Note: the PDK is modified. The flow below ran on ASAP7 with modified .lib files, in which the cells' delays, pin capacitances and power were randomly rescaled. The results are therefore not those of the original ASAP7. The other PDK files (.lef, .gds, wire RC) are unchanged.

## src/rtl/ov7670_cfg_sequencer_if.sv

```systemverilog
// SCCB transaction bus between the config sequencer and the I2C bit-level master.
// The master side issues one transaction per request; the slave side answers with done/nack/rdata.
interface ov7670_cfg_sequencer_if;
  logic       i2c_req;
  logic       i2c_rw;
  logic [7:0] i2c_dev;
  logic [7:0] i2c_reg;
  logic [7:0] i2c_wdata;
  logic       i2c_done;
  logic       i2c_nack;
  logic [7:0] i2c_rdata;

  modport master (
    output i2c_req, i2c_rw, i2c_dev, i2c_reg, i2c_wdata,
    input  i2c_done, i2c_nack, i2c_rdata
  );

  modport slave (
    input  i2c_req, i2c_rw, i2c_dev, i2c_reg, i2c_wdata,
    output i2c_done, i2c_nack, i2c_rdata
  );
endinterface

```

## src/rtl/ov7670_cfg_sequencer.sv

```systemverilog
// OV7670 config sequencer: walks the config LUT, one SCCB transaction per entry,
// with ID-read compare, NACK retry, inter-transaction gap and restart on start.
module ov7670_cfg_sequencer #(
  parameter int          LUT_SIZE  = 167,
  parameter int          READ_NUM  = 2,
  parameter logic [7:0]  DEV_ADDR  = 8'h42,
  parameter logic [19:0] PWRUP_CYC = 20'd1000000,
  parameter logic [15:0] GAP_CYC   = 16'd1000,
  parameter int          MAX_RETRY = 3
) (
  input  logic        clk,
  input  logic        rst,
  input  logic        start,
  output logic [7:0]  lut_index,
  input  logic [15:0] lut_data,
  ov7670_cfg_sequencer_if.master bus,
  output logic        cfg_busy,
  output logic        cfg_done,
  output logic        cfg_error,
  output logic        id_mismatch
);

  localparam int RW = (MAX_RETRY < 2) ? 1 : $clog2(MAX_RETRY + 1);
  localparam logic [RW-1:0] RMAX    = RW'(MAX_RETRY);
  localparam logic [7:0]    LAST    = 8'(LUT_SIZE - 1);
  localparam logic [8:0]    NRD     = 9'(READ_NUM);
  localparam logic [20:0]   PW_LIM  = {1'b0, PWRUP_CYC};
  localparam logic [20:0]   GAP_LIM = {5'd0, GAP_CYC};

  typedef enum logic [2:0] {
    S_PWRUP, S_LOAD, S_REQ, S_CHECK, S_GAP, S_DONE, S_ERR
  } state_t;

  state_t        state, state_nxt;
  logic          restart;
  logic [19:0]   cnt;
  logic [20:0]   cnt_inc;
  logic          pw_end, gap_end;
  logic [RW-1:0] retry;
  logic          start_pend;
  logic          nack_q;
  logic [7:0]    rdata_q;
  logic          rw_q;
  logic [7:0]    dev_q, reg_q, wdata_q;
  logic          rd_entry;

  assign cnt_inc  = {1'b0, cnt} + 21'd1;
  assign pw_end   = cnt_inc >= PW_LIM;
  assign gap_end  = cnt_inc >= GAP_LIM;
  assign rd_entry = {1'b0, lut_index} < NRD;

  always_ff @(posedge clk or posedge rst) begin
    if (rst) state <= S_PWRUP;
    else     state <= state_nxt;
  end

  always_comb begin
    state_nxt = state;
    restart   = 1'b0;
    unique case (state)
      S_PWRUP: begin
        if (start)       restart   = 1'b1;
        else if (pw_end) state_nxt = S_LOAD;
      end
      S_LOAD: begin
        if (start) restart   = 1'b1;
        else       state_nxt = S_REQ;
      end
      S_REQ: begin
        if (bus.i2c_done) state_nxt = S_CHECK;
      end
      S_CHECK: begin
        // a start seen during REQ is only honoured once the bus is free
        if (start || start_pend)   restart   = 1'b1;
        else if (nack_q)           state_nxt = (retry < RMAX) ? S_GAP : S_ERR;
        else if (lut_index == LAST) state_nxt = S_DONE;
        else                       state_nxt = S_GAP;
      end
      S_GAP: begin
        if (start)        restart   = 1'b1;
        else if (gap_end) state_nxt = S_LOAD;
      end
      S_DONE, S_ERR: begin
        if (start) restart = 1'b1;
      end
      default: state_nxt = S_PWRUP;
    endcase
    if (restart) state_nxt = S_LOAD;
  end

  always_ff @(posedge clk or posedge rst) begin
    if (rst) begin
      cnt         <= '0;
      lut_index   <= '0;
      retry       <= '0;
      start_pend  <= 1'b0;
      id_mismatch <= 1'b0;
      nack_q      <= 1'b0;
      rdata_q     <= '0;
      rw_q        <= 1'b0;
      dev_q       <= '0;
      reg_q       <= '0;
      wdata_q     <= '0;
    end else begin
      if ((state_nxt == state) && (state == S_PWRUP || state == S_GAP))
        cnt <= cnt + 20'd1;
      else
        cnt <= '0;

      if (restart) begin
        lut_index   <= '0;
        retry       <= '0;
        start_pend  <= 1'b0;
        id_mismatch <= 1'b0;
      end else begin
        case (state)
          S_LOAD: begin
            reg_q   <= lut_data[15:8];
            wdata_q <= lut_data[7:0];
            rw_q    <= rd_entry;
            dev_q   <= DEV_ADDR | {7'd0, rd_entry};
          end
          S_REQ: begin
            if (start) start_pend <= 1'b1;
            if (bus.i2c_done) begin
              nack_q  <= bus.i2c_nack;
              rdata_q <= bus.i2c_rdata;
            end
          end
          S_CHECK: begin
            if (nack_q) begin
              if (retry < RMAX) retry <= retry + 1'b1;
            end else begin
              if (rw_q && (rdata_q != wdata_q)) id_mismatch <= 1'b1;
              retry <= '0;
              if (lut_index != LAST) lut_index <= lut_index + 8'd1;
            end
          end
          default: ;
        endcase
      end
    end
  end

  assign bus.i2c_req   = (state == S_REQ);
  assign bus.i2c_rw    = rw_q;
  assign bus.i2c_dev   = dev_q;
  assign bus.i2c_reg   = reg_q;
  assign bus.i2c_wdata = wdata_q;

  assign cfg_busy  = !(state == S_DONE || state == S_ERR);
  assign cfg_done  = (state == S_DONE);
  assign cfg_error = (state == S_ERR);

endmodule

```

## src/flat_wrapper.sv

```systemverilog
// flat-port wrapper written by rule: the top's interface ports become plain ports
module ov7670_cfg_sequencer_flat 
#(
  parameter int          LUT_SIZE  = 167,
  parameter int          READ_NUM  = 2,
  parameter logic [7:0]  DEV_ADDR  = 8'h42,
  parameter logic [19:0] PWRUP_CYC = 20'd1000000,
  parameter logic [15:0] GAP_CYC   = 16'd1000,
  parameter int          MAX_RETRY = 3
)
  (clk, rst, start, lut_index, lut_data, cfg_busy, cfg_done, cfg_error, id_mismatch, bus_i2c_req, bus_i2c_rw, bus_i2c_dev, bus_i2c_reg, bus_i2c_wdata, bus_i2c_done, bus_i2c_nack, bus_i2c_rdata);
  ov7670_cfg_sequencer_if bus_i ();
  input  logic clk;
  input  logic rst;
  input  logic start;
  output logic [7:0] lut_index;
  input  logic [15:0] lut_data;
  output logic cfg_busy;
  output logic cfg_done;
  output logic cfg_error;
  output logic id_mismatch;
  output wire logic [$bits(bus_i.i2c_req)-1:0] bus_i2c_req;
  output wire logic [$bits(bus_i.i2c_rw)-1:0] bus_i2c_rw;
  output wire logic [$bits(bus_i.i2c_dev)-1:0] bus_i2c_dev;
  output wire logic [$bits(bus_i.i2c_reg)-1:0] bus_i2c_reg;
  output wire logic [$bits(bus_i.i2c_wdata)-1:0] bus_i2c_wdata;
  input wire logic [$bits(bus_i.i2c_done)-1:0] bus_i2c_done;
  input wire logic [$bits(bus_i.i2c_nack)-1:0] bus_i2c_nack;
  input wire logic [$bits(bus_i.i2c_rdata)-1:0] bus_i2c_rdata;
  assign bus_i2c_req = bus_i.i2c_req;
  assign bus_i2c_rw = bus_i.i2c_rw;
  assign bus_i2c_dev = bus_i.i2c_dev;
  assign bus_i2c_reg = bus_i.i2c_reg;
  assign bus_i2c_wdata = bus_i.i2c_wdata;
  assign bus_i.i2c_done = bus_i2c_done;
  assign bus_i.i2c_nack = bus_i2c_nack;
  assign bus_i.i2c_rdata = bus_i2c_rdata;
  ov7670_cfg_sequencer #(.LUT_SIZE(LUT_SIZE), .READ_NUM(READ_NUM), .DEV_ADDR(DEV_ADDR), .PWRUP_CYC(PWRUP_CYC), .GAP_CYC(GAP_CYC), .MAX_RETRY(MAX_RETRY)) u_core (.clk(clk), .rst(rst), .start(start), .lut_index(lut_index), .lut_data(lut_data), .bus(bus_i), .cfg_busy(cfg_busy), .cfg_done(cfg_done), .cfg_error(cfg_error), .id_mismatch(id_mismatch));
endmodule
```

## config.mk

```make
export PLATFORM = asap7
export DESIGN_NAME = ov7670_cfg_sequencer_flat
export DESIGN_NICKNAME = d
export VERILOG_FILES = /design/src/rtl/ov7670_cfg_sequencer_if.sv /design/src/rtl/ov7670_cfg_sequencer.sv /design/src/flat_wrapper.sv
export SDC_FILE = /design/constraint.sdc
export NUM_CORES = 1
export LEC_CHECK = 0
export ABC_AREA = 1
export BUFFER_PORTS_ARGS = -buffer_cell BUFx2_ASAP7_75t_R
export CAP_MARGIN = 20
export CORE_AREA = 0.8 0.8 11.4 11.6
export CORNER = TC
export DETAILED_ROUTE_END_ITERATION = 8
export DIE_AREA = 0 0 12.2 12.4
export PLACE_DENSITY = 0.78
export SYNTH_ARGS = -nofsm -noshare
export SYNTH_HDL_FRONTEND = slang
export SYNTH_SLANG_ARGS = --single-unit
export TC_NLDM_LIB_FILES = /design/modified/asap7sc7p5t_AO_RVT_TT_nldm_211120.lib /design/modified/asap7sc7p5t_INVBUF_RVT_TT_nldm_220122.lib /design/modified/asap7sc7p5t_OA_RVT_TT_nldm_211120.lib /design/modified/asap7sc7p5t_SIMPLE_RVT_TT_nldm_211120.lib /design/modified/asap7sc7p5t_SEQ_RVT_TT_nldm_220123.lib
```

## constraint.sdc

```tcl
# times in ps, capacitances in fF
create_clock -name clk -period 240 [get_ports clk]
set_clock_uncertainty 10 [all_clocks]
set_input_delay 36 -clock clk [delete_from_list [all_inputs] [get_ports clk]]
set_output_delay 36 -clock clk [all_outputs]
set_load 1 [all_outputs]
```

## asap7_excerpts/config.mk

```make
# Excerpt of asap7/config.mk
# The design's config.mk overrides what is set with ?=.
export DONT_USE_CELLS          = *x1p*_ASAP7* *xp*_ASAP7*
export DONT_USE_CELLS          += SDF* ICG*
export IO_PLACER_H             ?= M4
export IO_PLACER_V             ?= M5
export PLACE_DENSITY ?= 0.60
export MIN_ROUTING_LAYER       ?= M2
export MIN_CLK_ROUTING_LAYER   ?= M4
export MAX_ROUTING_LAYER       ?= M7
```

## asap7_excerpts/tech.lef

```lef
# Excerpt of asap7/lef/asap7_tech_1x_201209.lef
LAYER M1
  TYPE ROUTING ;
  DIRECTION VERTICAL ;
  PITCH 0.036 ;
  WIDTH 0.018 ;
END M1
LAYER M2
  TYPE ROUTING ;
  DIRECTION HORIZONTAL ;
  WIDTH 0.018 ;
  PITCH 0.045 0.036 ;
END M2
LAYER M3
  TYPE ROUTING ;
  DIRECTION VERTICAL ;
  PITCH 0.036 ;
  WIDTH 0.018 ;
END M3
LAYER M4
  TYPE ROUTING ;
  DIRECTION HORIZONTAL ;
  PITCH 0.048 ;
  WIDTH 0.024 ;
END M4
LAYER M5
  TYPE ROUTING ;
  DIRECTION VERTICAL ;
  PITCH 0.048 ;
  WIDTH 0.024 ;
END M5
LAYER M6
  TYPE ROUTING ;
  DIRECTION HORIZONTAL ;
  PITCH 0.064 ;
  WIDTH 0.032 ;
END M6
LAYER M7
  TYPE ROUTING ;
  DIRECTION VERTICAL ;
  PITCH 0.064 ;
  WIDTH 0.032 ;
  TYPE ROUTING ;
  DIRECTION VERTICAL ;
END M7
# Excerpt of asap7/lef/asap7sc7p5t_28_R_1x_220121a.lef
SITE asap7sc7p5t
  CLASS CORE ;
  SIZE 0.054 BY 0.270 ;
END asap7sc7p5t
```

## asap7_excerpts/setRC.tcl

```tcl
# Excerpt of asap7/setRC.tcl
# Resistance in kohm and capacitance in fF, per um of wire. Final timing uses extracted values instead.
set_layer_rc -layer M2 -resistance 4.62311E-02 -capacitance 1.84542E-01
set_layer_rc -layer M3 -resistance 3.63251E-02 -capacitance 1.53955E-01
set_layer_rc -layer M4 -resistance 2.03083E-02 -capacitance 1.89434E-01
set_layer_rc -layer M5 -resistance 1.93005E-02 -capacitance 1.71593E-01
set_layer_rc -layer M6 -resistance 1.18619E-02 -capacitance 1.76146E-01
set_layer_rc -layer M7 -resistance 1.25311E-02 -capacitance 1.47030E-01
set_wire_rc -signal -resistance 3.23151E-02 -capacitance 1.73323E-01
set_wire_rc -clock -resistance 5.13971E-02 -capacitance 1.44549E-01
```

## asap7_excerpts/modified/cells.lib

```liberty
/* modified .lib: these are not the original PDK's values */
/* Excerpt of the modified library that the flow read. Cells: for some kinds of gate, the type with
   the most instances after synthesis of the first run. It also covers part of the worst setup path
   after layout of the first run. Some of that path's arcs have their delay table, with only the
   index points near the path's slews and loads. Of an arc's conditions, only those that set its
   delay on the path are kept. Further tables are examples, with their first few index points only.
   Units and nominal conditions, the same in each file, are given once. Other cells, attributes and
   tables are omitted. */
/* /design/modified/asap7sc7p5t_AO_RVT_TT_nldm_211120.lib (modified) */
library (asap7sc7p5t_AO_RVT_TT_nldm_211120) {
  delay_model : table_lookup;
  capacitive_load_unit (1,ff);
  leakage_power_unit : "1pW";
  time_unit : "1ps";
  voltage_unit : "1V";
  input_threshold_pct_fall : 50;
  input_threshold_pct_rise : 50;
  nom_voltage : 0.7;
  output_threshold_pct_fall : 50;
  output_threshold_pct_rise : 50;
  slew_lower_threshold_pct_fall : 10;
  slew_lower_threshold_pct_rise : 10;
  slew_upper_threshold_pct_fall : 90;
  slew_upper_threshold_pct_rise : 90;
  lu_table_template (delay_template_7x7_x1) {
    variable_1 : input_net_transition;
    variable_2 : total_output_net_capacitance;
  }
  power_lut_template (power_template_7x7_x1) {
    variable_1 : input_transition_time;
    variable_2 : total_output_net_capacitance;
  }
  cell (AO21x1_ASAP7_75t_R) {
    area : 0.08748;
    leakage_power () {
      value : 127.4;
    }
    pin (Y) {
      direction : output;
      function : "(A1 * A2) + (B)";
      internal_power () {
        related_pin : "B";
        when : "(!A1 * !A2)";
        rise_power (power_template_7x7_x1) {
          index_1 ("5, 10, 20");
          index_2 ("0.72, 1.44");
          values ( \
            "0.0849005, 0.0883058", \
            "0.0814061, 0.0846191", \
            "0.0779822, 0.0806901" \
          );
        }
      }
    }
    pin (A1) {
      direction : input;
      capacitance : 0.494862;
    }
    pin (A2) {
      direction : input;
      capacitance : 0.507318;
    }
    pin (B) {
      direction : input;
      capacitance : 0.507956;
    }
  }
  cell (AOI21x1_ASAP7_75t_R) {
    area : 0.11664;
    pin (Y) {
      direction : output;
      function : "(!A1 * !B) + (!A2 * !B)";
      timing () {
        related_pin : "A1";
        timing_sense : negative_unate;
        timing_type : combinational;
        cell_rise (delay_template_7x7_x1) {
          index_1 ("5, 10");
          index_2 ("1.44, 2.88");
          values ( \
            "6.86729, 9.94502", \
            "7.54682, 10.6555" \
          );
        }
      }
      timing () {
        related_pin : "B";
        timing_sense : negative_unate;
        timing_type : combinational;
        when : "(A1 * !A2)";
        cell_rise (delay_template_7x7_x1) {
          index_1 ("5, 10");
          index_2 ("0.72, 1.44");
          values ( \
            "5.54909, 7.11164", \
            "6.34721, 7.93811" \
          );
        }
      }
    }
    pin (A1) {
      direction : input;
      capacitance : 0.990143;
    }
    pin (A2) {
      direction : input;
      capacitance : 0.857327;
    }
    pin (B) {
      direction : input;
      capacitance : 1.00959;
    }
  }
}
/* /design/modified/asap7sc7p5t_INVBUF_RVT_TT_nldm_220122.lib (modified) */
library (asap7sc7p5t_INVBUF_RVT_TT_nldm_211120) {
  lu_table_template (delay_template_7x7_x1) {
    variable_1 : input_net_transition;
    variable_2 : total_output_net_capacitance;
  }
  power_lut_template (power_template_7x7_x1) {
    variable_1 : input_transition_time;
    variable_2 : total_output_net_capacitance;
  }
  cell (BUFx2_ASAP7_75t_R) {
    area : 0.0729;
    leakage_power () {
      value : 113.234;
    }
    pin (Y) {
      direction : output;
      function : "A";
    }
    pin (A) {
      direction : input;
      capacitance : 0.480851;
    }
  }
  cell (BUFx3_ASAP7_75t_R) {
    area : 0.08748;
    pin (Y) {
      direction : output;
      function : "A";
      timing () {
        related_pin : "A";
        timing_sense : positive_unate;
        timing_type : combinational;
        cell_fall (delay_template_7x7_x1) {
          index_1 ("5, 10, 20");
          index_2 ("2.88, 5.76");
          values ( \
            "13.2067, 15.8378", \
            "14.3965, 17.0265", \
            "16.9655, 19.581" \
          );
        }
      }
    }
    pin (A) {
      direction : input;
      capacitance : 0.566631;
    }
  }
  cell (INVx1_ASAP7_75t_R) {
    area : 0.04374;
    leakage_power () {
      value : 72.6455;
    }
    pin (Y) {
      direction : output;
      function : "!A";
      timing () {
        related_pin : "A";
        timing_sense : negative_unate;
        timing_type : combinational;
        cell_rise (delay_template_7x7_x1) {
          index_1 ("5, 10");
          index_2 ("0.72, 1.44, 2.88");
          values ( \
            "6.28551, 8.95554, 14.1737", \
            "7.91642, 10.5705, 15.7547" \
          );
        }
      }
      internal_power () {
        related_pin : "A";
        rise_power (power_template_7x7_x1) {
          index_1 ("5, 10");
          index_2 ("0.72, 1.44, 2.88");
          values ( \
            "0.0838874, 0.0860823, 0.0875651", \
            "0.0802035, 0.0822742, 0.0829083" \
          );
        }
      }
    }
    pin (A) {
      direction : input;
      capacitance : 0.570334;
    }
  }
}
/* /design/modified/asap7sc7p5t_OA_RVT_TT_nldm_211120.lib (modified) */
library (asap7sc7p5t_OA_RVT_TT_nldm_211120) {
  lu_table_template (delay_template_7x7_x1) {
    variable_1 : input_net_transition;
    variable_2 : total_output_net_capacitance;
  }
  cell (OA21x2_ASAP7_75t_R) {
    area : 0.10206;
    leakage_power () {
      value : 264.955;
    }
    pin (Y) {
      direction : output;
      function : "(A1 * B) + (A2 * B)";
      timing () {
        related_pin : "A1";
        timing_sense : positive_unate;
        timing_type : combinational;
        cell_rise (delay_template_7x7_x1) {
          index_1 ("5, 10, 20");
          index_2 ("1.44, 2.88");
          values ( \
            "14.0934, 16.5575", \
            "15.1096, 17.572", \
            "17.3214, 19.7464" \
          );
        }
      }
    }
    pin (A1) {
      direction : input;
      capacitance : 0.704449;
    }
    pin (A2) {
      direction : input;
      capacitance : 0.742812;
    }
    pin (B) {
      direction : input;
      capacitance : 0.727271;
    }
  }
}
/* /design/modified/asap7sc7p5t_SIMPLE_RVT_TT_nldm_211120.lib (modified) */
library (asap7sc7p5t_SIMPLE_RVT_TT_nldm_211120) {
  lu_table_template (delay_template_7x7_x1) {
    variable_1 : input_net_transition;
    variable_2 : total_output_net_capacitance;
  }
  cell (AND3x1_ASAP7_75t_R) {
    area : 0.08748;
    leakage_power () {
      value : 168.269;
    }
    pin (Y) {
      direction : output;
      function : "(A * B * C)";
    }
    pin (A) {
      direction : input;
      capacitance : 0.766682;
    }
    pin (B) {
      direction : input;
      capacitance : 0.71892;
    }
    pin (C) {
      direction : input;
      capacitance : 0.717977;
    }
  }
  cell (AND4x1_ASAP7_75t_R) {
    area : 0.10206;
    pin (Y) {
      direction : output;
      function : "(A * B * C * D)";
      timing () {
        related_pin : "C";
        timing_sense : positive_unate;
        timing_type : combinational;
        cell_rise (delay_template_7x7_x1) {
          index_1 ("10, 20, 40");
          index_2 ("0.72, 1.44, 2.88");
          values ( \
            "21.4058, 24.3517, 29.3084", \
            "22.7008, 25.6448, 30.5967", \
            "25.0736, 28.0454, 33.0225" \
          );
        }
      }
    }
    pin (A) {
      direction : input;
      capacitance : 0.773006;
    }
    pin (B) {
      direction : input;
      capacitance : 0.718277;
    }
    pin (C) {
      direction : input;
      capacitance : 0.714095;
    }
    pin (D) {
      direction : input;
      capacitance : 0.738113;
    }
  }
  cell (NAND2x1_ASAP7_75t_R) {
    area : 0.08748;
    leakage_power () {
      value : 81.1996;
    }
    pin (Y) {
      direction : output;
      function : "(!A) + (!B)";
    }
    pin (A) {
      direction : input;
      capacitance : 1.32685;
    }
    pin (B) {
      direction : input;
      capacitance : 1.32704;
    }
  }
  cell (NAND2x2_ASAP7_75t_R) {
    area : 0.1458;
    pin (Y) {
      direction : output;
      function : "(!A) + (!B)";
      timing () {
        related_pin : "A";
        timing_sense : negative_unate;
        timing_type : combinational;
        cell_fall (delay_template_7x7_x1) {
          index_1 ("20, 40");
          index_2 ("1.44, 2.88");
          values ( \
            "6.41964, 7.95092", \
            "7.97294, 9.87108" \
          );
        }
      }
    }
    pin (A) {
      direction : input;
      capacitance : 2.57555;
    }
    pin (B) {
      direction : input;
      capacitance : 2.73296;
    }
  }
  cell (NOR2x1_ASAP7_75t_R) {
    area : 0.08748;
    leakage_power () {
      value : 68.1121;
    }
    pin (Y) {
      direction : output;
      function : "(!A * !B)";
    }
    pin (A) {
      direction : input;
      capacitance : 1.17159;
    }
    pin (B) {
      direction : input;
      capacitance : 1.1901;
    }
  }
  cell (NOR2x2_ASAP7_75t_R) {
    area : 0.1458;
    pin (Y) {
      direction : output;
      function : "(!A * !B)";
      timing () {
        related_pin : "A";
        timing_sense : negative_unate;
        timing_type : combinational;
        cell_rise (delay_template_7x7_x1) {
          index_1 ("5, 10");
          index_2 ("2.88, 5.76, 11.52");
          values ( \
            "12.069, 17.6424, 28.692", \
            "13.5644, 19.1656, 30.2241" \
          );
        }
      }
    }
    pin (A) {
      direction : input;
      capacitance : 2.25902;
    }
    pin (B) {
      direction : input;
      capacitance : 2.39947;
    }
  }
  cell (OR3x1_ASAP7_75t_R) {
    area : 0.08748;
    leakage_power () {
      value : 76.0656;
    }
    pin (Y) {
      direction : output;
      function : "(A) + (B) + (C)";
      timing () {
        related_pin : "A";
        timing_sense : positive_unate;
        timing_type : combinational;
        cell_rise (delay_template_7x7_x1) {
          index_1 ("5, 10");
          index_2 ("0.72, 1.44, 2.88");
          values ( \
            "10.9099, 13.4193, 18.1882", \
            "12.2839, 14.7886, 19.565" \
          );
        }
      }
    }
    pin (A) {
      direction : input;
      capacitance : 0.544188;
    }
    pin (B) {
      direction : input;
      capacitance : 0.508817;
    }
    pin (C) {
      direction : input;
      capacitance : 0.50908;
    }
  }
  cell (TIEHIx1_ASAP7_75t_R) {
    area : 0.04374;
    leakage_power () {
      value : 1.33279;
    }
    pin (H) {
      direction : output;
      function : "1";
    }
  }
  cell (XNOR2x2_ASAP7_75t_R) {
    area : 0.16038;
    leakage_power () {
      value : 307.498;
    }
    pin (Y) {
      direction : output;
      function : "(A * B) + (!A * !B)";
      timing () {
        related_pin : "A";
        timing_sense : positive_unate;
        timing_type : combinational;
        when : "B";
        cell_rise (delay_template_7x7_x1) {
          index_1 ("5, 10");
          index_2 ("1.44, 2.88, 5.76");
          values ( \
            "15.8643, 18.5416, 23.1395", \
            "16.7008, 19.3777, 23.9765" \
          );
        }
      }
    }
    pin (A) {
      direction : input;
      capacitance : 1.10883;
    }
    pin (B) {
      direction : input;
      capacitance : 1.072;
    }
  }
}
/* /design/modified/asap7sc7p5t_SEQ_RVT_TT_nldm_220123.lib (modified) */
library (asap7sc7p5t_SEQ_RVT_TT_nldm_220123) {
  lu_table_template (delay_template_7x7) {
    variable_1 : input_net_transition;
    variable_2 : total_output_net_capacitance;
  }
  power_lut_template (passive_power_template_7x1) {
    variable_1 : input_transition_time;
  }
  cell (DFFASRHQNx1_ASAP7_75t_R) {
    area : 0.37908;
    leakage_power () {
      value : 317.411;
    }
    pin (QN) {
      direction : output;
      function : "IQN";
      timing () {
        related_pin : "CLK";
        timing_sense : non_unate;
        timing_type : rising_edge;
        cell_fall (delay_template_7x7) {
          index_1 ("20, 40, 80");
          index_2 ("2.88, 5.76, 11.52");
          values ( \
            "52.0605, 61.7311, 77.2985", \
            "56.1412, 65.8148, 81.3931", \
            "62.0602, 71.7364, 87.3173" \
          );
        }
      }
    }
    pin (CLK) {
      direction : input;
      capacitance : 0.407351;
      internal_power () {
        when : "(!D * !RESETN * !SETN * !QN)";
        rise_power (passive_power_template_7x1) {
          index_1 ("5, 10, 20");
          values ( \
            "0.157538, 0.155824, 0.152945" \
          );
        }
      }
    }
    pin (D) {
      direction : input;
      capacitance : 0.494278;
    }
    pin (RESETN) {
      direction : input;
      capacitance : 0.651015;
    }
    pin (SETN) {
      direction : input;
      capacitance : 0.949916;
    }
    ff (IQN,IQNN) {
      clear : "!SETN";
      clocked_on : "CLK";
      next_state : "!D";
      preset : "!RESETN";
    }
  }
}
```

(results with the modified .lib)
**Use of the excerpt's cells after synthesis of the first run**

Instances and area:

| library cell | count | area of all instances (µm²) |
|---|---|---|
| INVx1 | 79 | 3.455 |
| DFFASRHQNx1 | 62 | 23.503 |
| AO21x1 | 43 | 3.762 |
| AND3x1 | 38 | 3.324 |
| NAND2x1 | 29 | 2.537 |
| NOR2x1 | 27 | 2.362 |
| AND4x1 | 23 | 2.347 |
| AOI21x1 | 20 | 2.333 |
| BUFx2 | 16 | 1.166 |
| XNOR2x2 | 7 | 1.123 |
| NOR2x2 | 5 | 0.729 |
| OR3x1 | 5 | 0.437 |
| OA21x2 | 4 | 0.408 |
| BUFx3 | 4 | 0.350 |
| NAND2x2 | 2 | 0.292 |
| TIEHIx1 | 1 | 0.044 |
| other types (19) | 70 | 8.704 |
| total | 435 | 56.877 |

**Worst setup path after layout of the first run, arc by arc**

Extracted parasitics: loads include the wires, and delays are computed at the effective capacitance, not at the whole load.

- Path type: register to register
- Clock arrival at the launching flip-flop: 42.5 ps

Arc by arc:

| library cell | timing arc | transitions | wire delay to the input (ps) | slew at the input (ps) | fanout | output load (fF) | arc delay (ps) |
|---|---|---|---|---|---|---|---|
| DFFASRHQNx1 | CLK -> QN | rise -> fall | 0.0 | 24.9 | 3 | 4.23 | 57.4 |
| NOR2x2 | B -> Y | fall -> rise | 0.3 | 35.3 | 5 | 6.84 | 27.8 |
| NAND2x2 | A -> Y | rise -> fall | 0.7 | 38.6 | 2 | 2.31 | 8.9 |
| BUFx3 | A -> Y | fall -> fall | 0.1 | 8.9 | 2 | 3.48 | 14.6 |
| NOR2x2 | A -> Y | fall -> rise | 0.3 | 9.0 | 3 | 4.57 | 16.1 |
| AND3x1 | B -> Y | rise -> rise | 1.1 | 25.4 | 1 | 1.11 | 20.9 |
| AOI21x1 | A2 -> Y | rise -> fall | 0.1 | 11.6 | 2 | 1.92 | 6.9 |
| AOI21x1 | B -> Y | fall -> rise | 0.1 | 9.7 | 1 | 1.24 | 7.4 |
| AND2x2 | A -> Y | rise -> rise | 0.2 | 9.7 | 1 | 0.96 | 13.9 |
| AOI21x1 | A2 -> Y | rise -> fall | 0.1 | 6.8 | 2 | 1.67 | 5.9 |
| AOI21x1 | A1 -> Y | fall -> rise | 0.1 | 9.0 | 2 | 2.32 | 9.3 |
| BUFx6f | A -> Y | rise -> rise | 0.1 | 14.6 | 9 | 9.27 | 15.2 |
| AND4x1 | C -> Y | rise -> rise | 2.0 | 14.9 | 1 | 0.80 | 22.4 |

- Data arrival time: 274.5 ps
- Required time: 259.0 ps
- Slack: -15.5 ps

(results with the modified .lib)
==> results of run 1 <==
## report_power, final
group / internal (mW) / leakage [nW] / switching [mW] / total, mW
sequential: 0.221 / 10.7 / 0.0621 / 0.283
clock: 0.0341 / 1.64 / 0.120 / 0.155
combinational: 0.245 / 54.8 / 0.362 / 0.607
## repair_timing
| item | CTS | global route |
|---|---|---|
| pin swaps | 1 | 5 |
| setup buffers | 2 | 2 |
| endpoints found under the hold margin | 27 | 11 |
| gates resized for setup | 1 | 0 |
| hold buffers | 20 | 11 |
| endpoints found under the setup margin | 21 | 22 |
## path summary, 6_finish.rpt
check	end	depth (start not counted)
min in group asynchronous	u_core.cnt[6]$_DFF_PP0_	4
hold / removal	u_core.rdata_q[5]$_DFFE_PP0P_	3
max in group asynchronous	u_core.retry[0]$_DFFE_PP0P_	5
setup reg to reg	u_core.cnt[7]$_DFF_PP0_	12
setup / recovery	u_core.cnt[7]$_DFF_PP0_	12
hold reg to reg	u_core.id_mismatch$_DFFE_PP0P_	1
## synthesized netlist by cell type (5+ instances only)
library cell / count / area share, %
INVx1: 79 / 6.1
DFFASRHQNx1: 62 / 41
AO21x1: 43 / 6.6
AND3x1: 38 / 5.8
NAND2x1: 29 / 4.5
NOR2x1: 27 / 4.2
AND2x2: 26 / 4.0
AND4x1: 23 / 4.1
AOI21x1: 20 / 4.1
BUFx2: 16 / 2.1
AOI211x1: 7 / 2.2
XNOR2x2: 7 / 2.0
AO31x2: 5 / 2.1
NOR2x2: 5 / 1.3
OR3x1: 5 / 0.77
## layer usage
metal | vias to the layer above | track usage (%) | part of all wire, %
M1 | 1765 | - | -
M2 | 2412 | 21.1 | 32
M3 | 280 | 22.8 | 53
M4 | 46 | 1.95 | 10
M5 | 0 | 3.33 | 3.9
M6 | 0 | 0 | 0
M7 | - | 0 | 0
## per-stage QoR
stage / util, % / instances / setup WS (ps) / cell area, µm²
floorplan: - / 500 / -19.7 / 59.8
global placement: 63.5 / 680 / -10.8 / 70.8
detailed placement: 63.5 / 680 / -13.7 / 70.8
CTS: 66.3 / 718 / -13.6 / 73.9
global route: 67.2 / 731 / -21.2 / 74.9
finish: 67.2 / 731 / -15.5 / 74.9
## worst register-to-register path: cells and delay by family (launching register included)
family | cells | stage delay [ps]
simple gates | 6 | 115
compound gates | 4 | 30
flops | 1 | 57
buf+inv | 2 | 30
## cell families (layout without fill, tap and decap cells)
kind of cell              after synthesis  count (layout)
DFF                                    62              62
other                                   2              67
xor gates and xnor gates               11              11
buffers and inverters                 107             260
AOI/OAI and AO/OA                      87              87
and+or+nand+nor                       166             166
## final cells by class
cell class                 count  area, µm²  share of cell area, %
clock buffer                   9      0.656                  0.877
tap                           78       2.27                   3.04
inverter                      83       3.73                   4.99
multi-input combinational    264       27.7                   36.9
sequential                    62       23.5                   31.4
clock inverter                 7      0.656                  0.877
tie                           67       2.93                   3.92
timing repair buffer         161       13.4                   18.0
==> summary.md, run 1 <==
| Metric | Value |
|---|---|
| Crit Path Class | `flop to flop` |
| Most frequent cells in the layout | `BUFx2 (101), INVx1 (78), DFFASRHQNx1 (62), TIEHIx1 (62), BUFx3 (57)` |
| Final period utilization | `106%` |
| Run status | `finished, violations left` |
| Synth Instances | `435` |
| Critical Path RT | `259 ps` |
| Hold_sp | `bus_i2c_rdata[5]` |
| Failing checks | `negative setup slack` |
| Cell mode on critical path | `AOI21x1` |
| Drt initial violations | `70` |
| Root buf cell | `BUFx2` |
| Hold Crit Class | `input port to flop` |
| Synth cell types | `35` |
| Max reg flops | `20` |
| Clk slew on worst S/H paths | `25 ps` |
| First-pass iteration count of the detailed router | `4` |
| RSZ-0062 raised after global routing | `true` |
| Die area | `151 µm²` |
| Final worst slack | `-15.5 ps` |
| GPL Wtd Cong | `0.538` |
| FF-to-FF Start | `u_core.cnt[1]$_DFF_PP0_` |
| H-tree level count | `3` |
| Total CTS buffers | `9` |
| Hpwl dp | `956 µm` |
| Io pins | `67` |
| M3 wire length | `649 µm` |
| Register-to-Register Setup Slack | `-16 ps` |
| Ys Warns | `1` |
| Register area share after synthesis | `41.3%` |
| Simple-Gate Fraction of Synth Area | `27.8%` |
| Main combinational cell family by area after synthesis | `simple AND/OR/NAND/NOR gates` |
| Die H | `12.4 µm` |
| Crit start category | `flop` |
| Max FO, Critical Path | `9` |
| Power, Total | `1.04 mW` |
| Input/output buffers | `61` |
| FILL cells | `562` |
| M4 wire length | `128 µm` |
| Pin count of the biggest net entering global routing | `37` |
| Clock Latency Late Sink | `44 ps` |
| Crit path cell chain | `NOR2x2, NAND2x2, BUFx3, NOR2x2, AND3x1, AOI21x1, AOI21x1, AND2x2, AOI21x1, AOI21x1, BUFx6f, AND4x1` |
| Antenna-violating nets left | `0` |
| Core Box Area | `111 µm²` |
| Remaining Overflow, GRT | `0` |
| CP startpoint | `u_core.cnt[1]$_DFF_PP0_` |
| Worst-Margin Slew | `51.1 ps` |
| Most common cell after layout, fill and taps aside | `BUFx2` |
| Crit path DAT | `274 ps` |
| TNS Setup | `-247 ps` |
| Drt drc | `0` |
| Initial Util | `51.0%` |
| Vias in the first global route | `4348` |
| Largest delay share family, worst path | `simple AND/OR/NAND/NOR gates` |
| Max Fclk | `3910 MHz` |
| Final Max Slew Viols | `0` |
| Post-synth top flop | `DFFASRHQNx1` |
| Ys async rst share | `100%` |
| MaxCap Viol Count | `0` |
| Longest Clk Path Bufs | `2` |
| First-pass GRT wire length | `1.98 mm` |
| Tmin final | `256 ps` |
| Largest register by flop count | `u_core.cnt` |
| XOR/XNOR share of the synthesized area | `3.10%` |
| Hold WS | `4.66 ps` |
| Total number of vias | `4503` |
| CP max stage delay | `57 ps` |
| Area Growth Syn to Fin | `31.6%` |
| Yosys reg bits | `62` |
| # nets final | `677` |
| Clk sinks | `62` |
| Worst rel slew slack | `84.0%` |
| Post-synthesis adder-cell area fraction | `0%` |
| Die X | `12.2 µm` |
| Synthesized cell area | `56.9 µm²` |
| Share of cells above drive strength 1 | `37.1%` |
| Avg Cell Area, Syn | `0.131 µm²` |
| Routed via count divided by cell count | `6.16` |
| Crit. End Element | `flop` |
| Wl on M2 | `398 µm` |
| Final wirelength | `1.23 mm` |
| GRT Util Overall | `10.1%` |
| Slowest cell on the critical path | `DFFASRHQNx1` |
| Bufs and invs on worst path | `2` |
| CTS tree | `built` |
| FP Rows | `39` |
| Final setup viols | `21` |
| ANT cells | `0` |
| Max rail drop VDD | `8.26 mV` |
| LEAKAGE | `67.1 nW` |
| Routed WL per cell | `1.68 µm` |
| Hold Vio Cnt, Final | `0` |
| Post-synthesis compound-gate area fraction | `17.4%` |
| Power Dens Cells | `14000 nW/µm²` |
Note: power is estimated with default switching activity, not from simulation.
==> run 2, diff against run 1 <==
Settings changed: ABC_AREA 1 to 0, CORE_AREA 0.8 0.8 11.4 11.6 to 0.8 0.8 10.9 11.1, DIE_AREA 0 0 12.2 12.4 to 0 0 11.7 11.9, PLACE_DENSITY 0.78 to 0.77.
(results with the modified .lib)
==> run 2 against run 1 <==
Effect of this change:
- the flow still finishes with violations (negative setup slack)
- synthesized cell count down 19%
- via count down 12%
- clock-buffer cell count up 1
- worst setup slack worse by 18 ps
- sequential power up 7.1%
- final cell count down 10%
- critical path type unchanged
- critical endpoint is now u_core.cnt[19]$_DFF_PP0_
- largest cell class is now registers
- highest routed layer unchanged
==> summary.md, run 2 <==
| Metric | Value |
|---|---|
| Post-synth top flop | `DFFASRHQNx1` |
| Area Growth Syn to Fin | `38.1%` |
| FP Rows | `38 (-2.6%)` |
| Core Box Area | `103 µm² (-7.5%)` |
| Io pins | `67 (unchanged)` |
| Die area | `139 µm² (-8.0%)` |
| First-pass iteration count of the detailed router | `4 (unchanged)` |
| Max Fclk | `3660 MHz (-6.5%)` |
| Hold Vio Cnt, Final | `0 (unchanged)` |
| Max FO, Critical Path | `8 (-1)` |
| Worst rel slew slack | `82.7% (-1.3 points)` |
| Hold_sp | `bus_i2c_done` |
| Placed inst area | `64.5 µm² (-8.9%)` |
| Synth cell types | `31 (-11%)` |
| Pin count of the biggest net entering global routing | `38 (+2.7%)` |
| H-tree level count | `3 (unchanged)` |
| Failing checks | `negative setup slack` |
| Power Dens Cells | `14200 nW/µm² (+1.9%)` |
| Clk slew on worst S/H paths | `21 ps (-4 ps)` |
| Most frequent cells in the layout | `BUFx2 (98), BUFx3 (81), DFFASRHQNx1 (62), TIEHIx1 (62), NAND2x1 (43)` |
| Final Cell Area | `69.6 µm² (-7.1%)` |
| Crit path DAT | `300 ps (+26 ps)` |
| Synth top area share | `46.7% (+5.3 points)` |
| Final setup viols | `22 (+4.8%)` |
| Share of cells above drive strength 1 | `48.3% (+11 points)` |
| Power, Total | `0.990 mW (-5.3%)` |
| ANT cells | `0 (unchanged)` |
| GRT Util Overall | `9.37% (-0.75 points)` |
| CTS tree | `built` |
| LEAKAGE | `65.3 nW (-2.7%)` |
| Drt initial violations | `79 (+13%)` |
| FILL cells | `542 (-3.6%)` |
| Final Max Slew Viols | `0 (unchanged)` |
| Ys async rst share | `100% (unchanged)` |
| Register area share after synthesis | `46.7% (+5.3 points)` |
| Max rail drop VDD | `6.96 mV (-16%)` |
| Longest Clk Path Bufs | `2 (unchanged)` |
| CP startpoint | `u_core.cnt[4]$_DFF_PP0_` |
| Final worst slack | `-33.3 ps (-17.7 ps)` |
| Root buf cell | `BUFx2` |
| # nets final | `605 (-11%)` |
| First-pass GRT wire length | `1.69 mm (-15%)` |
| TNS Setup | `-663 ps (-416 ps)` |
| Synth top cells by count | `DFFASRHQNx1 (62), NAND2x1 (43), INVx1 (39), OA21x2 (29), BUFx2 (26)` |
| MaxCap Viol Count | `0 (unchanged)` |
| Most common cell in the netlist | `DFFASRHQNx1` |
| Synthesized cell area | `50.4 µm² (-11%)` |
| Total number of vias | `3943 (-12%)` |
| Vias in the first global route | `3796 (-13%)` |
| Max reg flops | `20 (unchanged)` |
| Total CTS buffers | `9 (unchanged)` |
| Routed WL per cell | `1.52 µm (-9.1%)` |
| Hold WS | `5.68 ps (+1.01 ps)` |
| Run status | `finished, violations left` |
| Remaining Overflow, GRT | `0 (unchanged)` |
| Crit Path Class | `flop to flop` |
| GPL Wtd Cong | `0.554 (+2.9%)` |
| Ys Warns | `1 (unchanged)` |
| Input/output buffers | `61 (unchanged)` |
| Tmin final | `273 ps (+17.7 ps)` |
| Routed via count divided by cell count | `6.01 (-2.4%)` |
| Yosys top cell by area | `DFFASRHQNx1` |
| Final wirelength | `1.00 mm (-18%)` |
| Yosys reg bits | `62 (unchanged)` |
| Antenna-violating nets left | `0 (unchanged)` |
| Clock Latency Late Sink | `41 ps (-3 ps)` |
| Avg Cell Area, Syn | `0.143 µm² (+9.4%)` |
| Crit. End Element | `flop` |
| FF-to-FF Start | `u_core.cnt[4]$_DFF_PP0_` |
| Hold Crit Class | `input port to flop` |
| Crit start category | `flop` |
| Final period utilization | `114% (+7.4 points)` |
| Drt drc | `0 (unchanged)` |
| Die H | `11.9 µm (-4.0%)` |
| Worst-Margin Slew | `55.4 ps (+4.28 ps)` |
| Largest register by flop count | `u_core.cnt` |
| Synth Instances | `352 (-19%)` |
| Critical Path RT | `267 ps (+8 ps)` |
| Most common cell after layout, fill and taps aside | `BUFx2` |
| RSZ-0062 raised after global routing | `true` |
| Hpwl dp | `744 µm (-22%)` |
| Clk sinks | `62 (unchanged)` |
| Die X | `11.7 µm (-4.1%)` |
| Initial Util | `48.9% (-2.2 points)` |
| Synth top area cells | `DFFASRHQNx1 (47%), NAND2x1 (7.5%), OA21x2 (5.9%)` |
-- run 2: cell types whose count changed after synthesis, moves of 14 or more --
cell and change:
AND3x1 -14, AND4x1 -16, AO21x1 -35, AOI21x1 -19
INVx1 -40, NAND2x1 +14, NOR2x1 -21, OA21x2 +25
-- run 2: cell type report --
class | instances | area [µm²] | area share, %
Sequential cell | 62 | 23.5 | 33.8
Multi-Input combinational cell | 218 | 23.2 | 33.3
Timing Repair Buffer | 179 | 15.0 | 21.5
Tie cell | 67 | 2.93 | 4.21
Tap cell | 76 | 2.22 | 3.19
Inverter | 39 | 1.74 | 2.49
Clock buffer | 10 | 0.729 | 1.05
Clock inverter | 5 | 0.321 | 0.461
-- run 2: stage by stage --
step | worst slack (ps) | std cells | utilization (%)
final | -33.3 | 656 | 67.5
after global routing | -39.3 | 656 | 67.5
after CTS | -32.5 | 652 | 66.8
after detailed placement | -33.8 | 597 | 62.5
after global placement | -27.6 | 597 | 62.5
after floorplan | -61.4 | 417 | -
-- run 2: worst max-delay path: stages, from the launching register on --
cell and delay, ps:
DFFASRHQNx1 45, OR5x1 44, OR3x1 33, OR3x1 34, OR2x2 23, OA211x2 23
AND5x2 26, BUFx6f 16, AND2x4 13
-- run 2: logic make-up after synthesis --
| group | synth area share, % |
|---|---|
| AO/OA/AOI/OAI | 14.2 |
| flip-flops | 46.7 |
| XOR/XNOR | 6.05 |
| other | 0.174 |
| buffers and inverters | 8.31 |
| AND/OR/NAND/NOR | 24.6 |
-- run 2: final timing paths --
kind / to / slack (ps) / cells past startpoint
worst max register to register: u_core.cnt[19]$_DFF_PP0_ / -33 / 8
min in group asynchronous: u_core.bus.i2c_reg[1]$_DFFE_PP0P_ / 10 / 4
worst min-delay path: u_core.nack_q$_DFFE_PP0P_ / 6 / 3
max in group asynchronous: u_core.state[2]$_DFF_PP0_ / 184 / 4
worst max-delay path: u_core.cnt[19]$_DFF_PP0_ / -33 / 8
worst min register to register: u_core.bus.i2c_dev[1]$_DFFE_PP0P_ / 29 / 1
-- run 2: repair_timing --
action	in CTS	in global routing
gates resized for setup	7	5
setup buffers	12	4
endpoints found under the hold margin	28	0
gates cloned	1	0
pin swaps	24	14
hold buffers	27	0
endpoints found under the setup margin	23	24
-- run 2: layer usage --
metal / share of wire, % / track usage (%) / vias up / wire length, µm
M7: 0 / 0 / - / 0
M6: 0 / 0 / 0 / 0
M5: 3.9 / 3.00 / 0 / 39
M4: 8.4 / 2.87 / 53 / 84
M3: 52 / 19.5 / 227 / 524
M2: 35 / 20.5 / 2122 / 351
M1: - / - / 1541 / -
-- run 2: power by group --
part / internal, mW / switching (mW) / total, mW
Sequential: 0.223 / 0.0800 / 0.303
Combinational: 0.256 / 0.301 / 0.557
Clock: 0.0302 / 0.0995 / 0.130
Total: 0.509 / 0.481 / 0.990
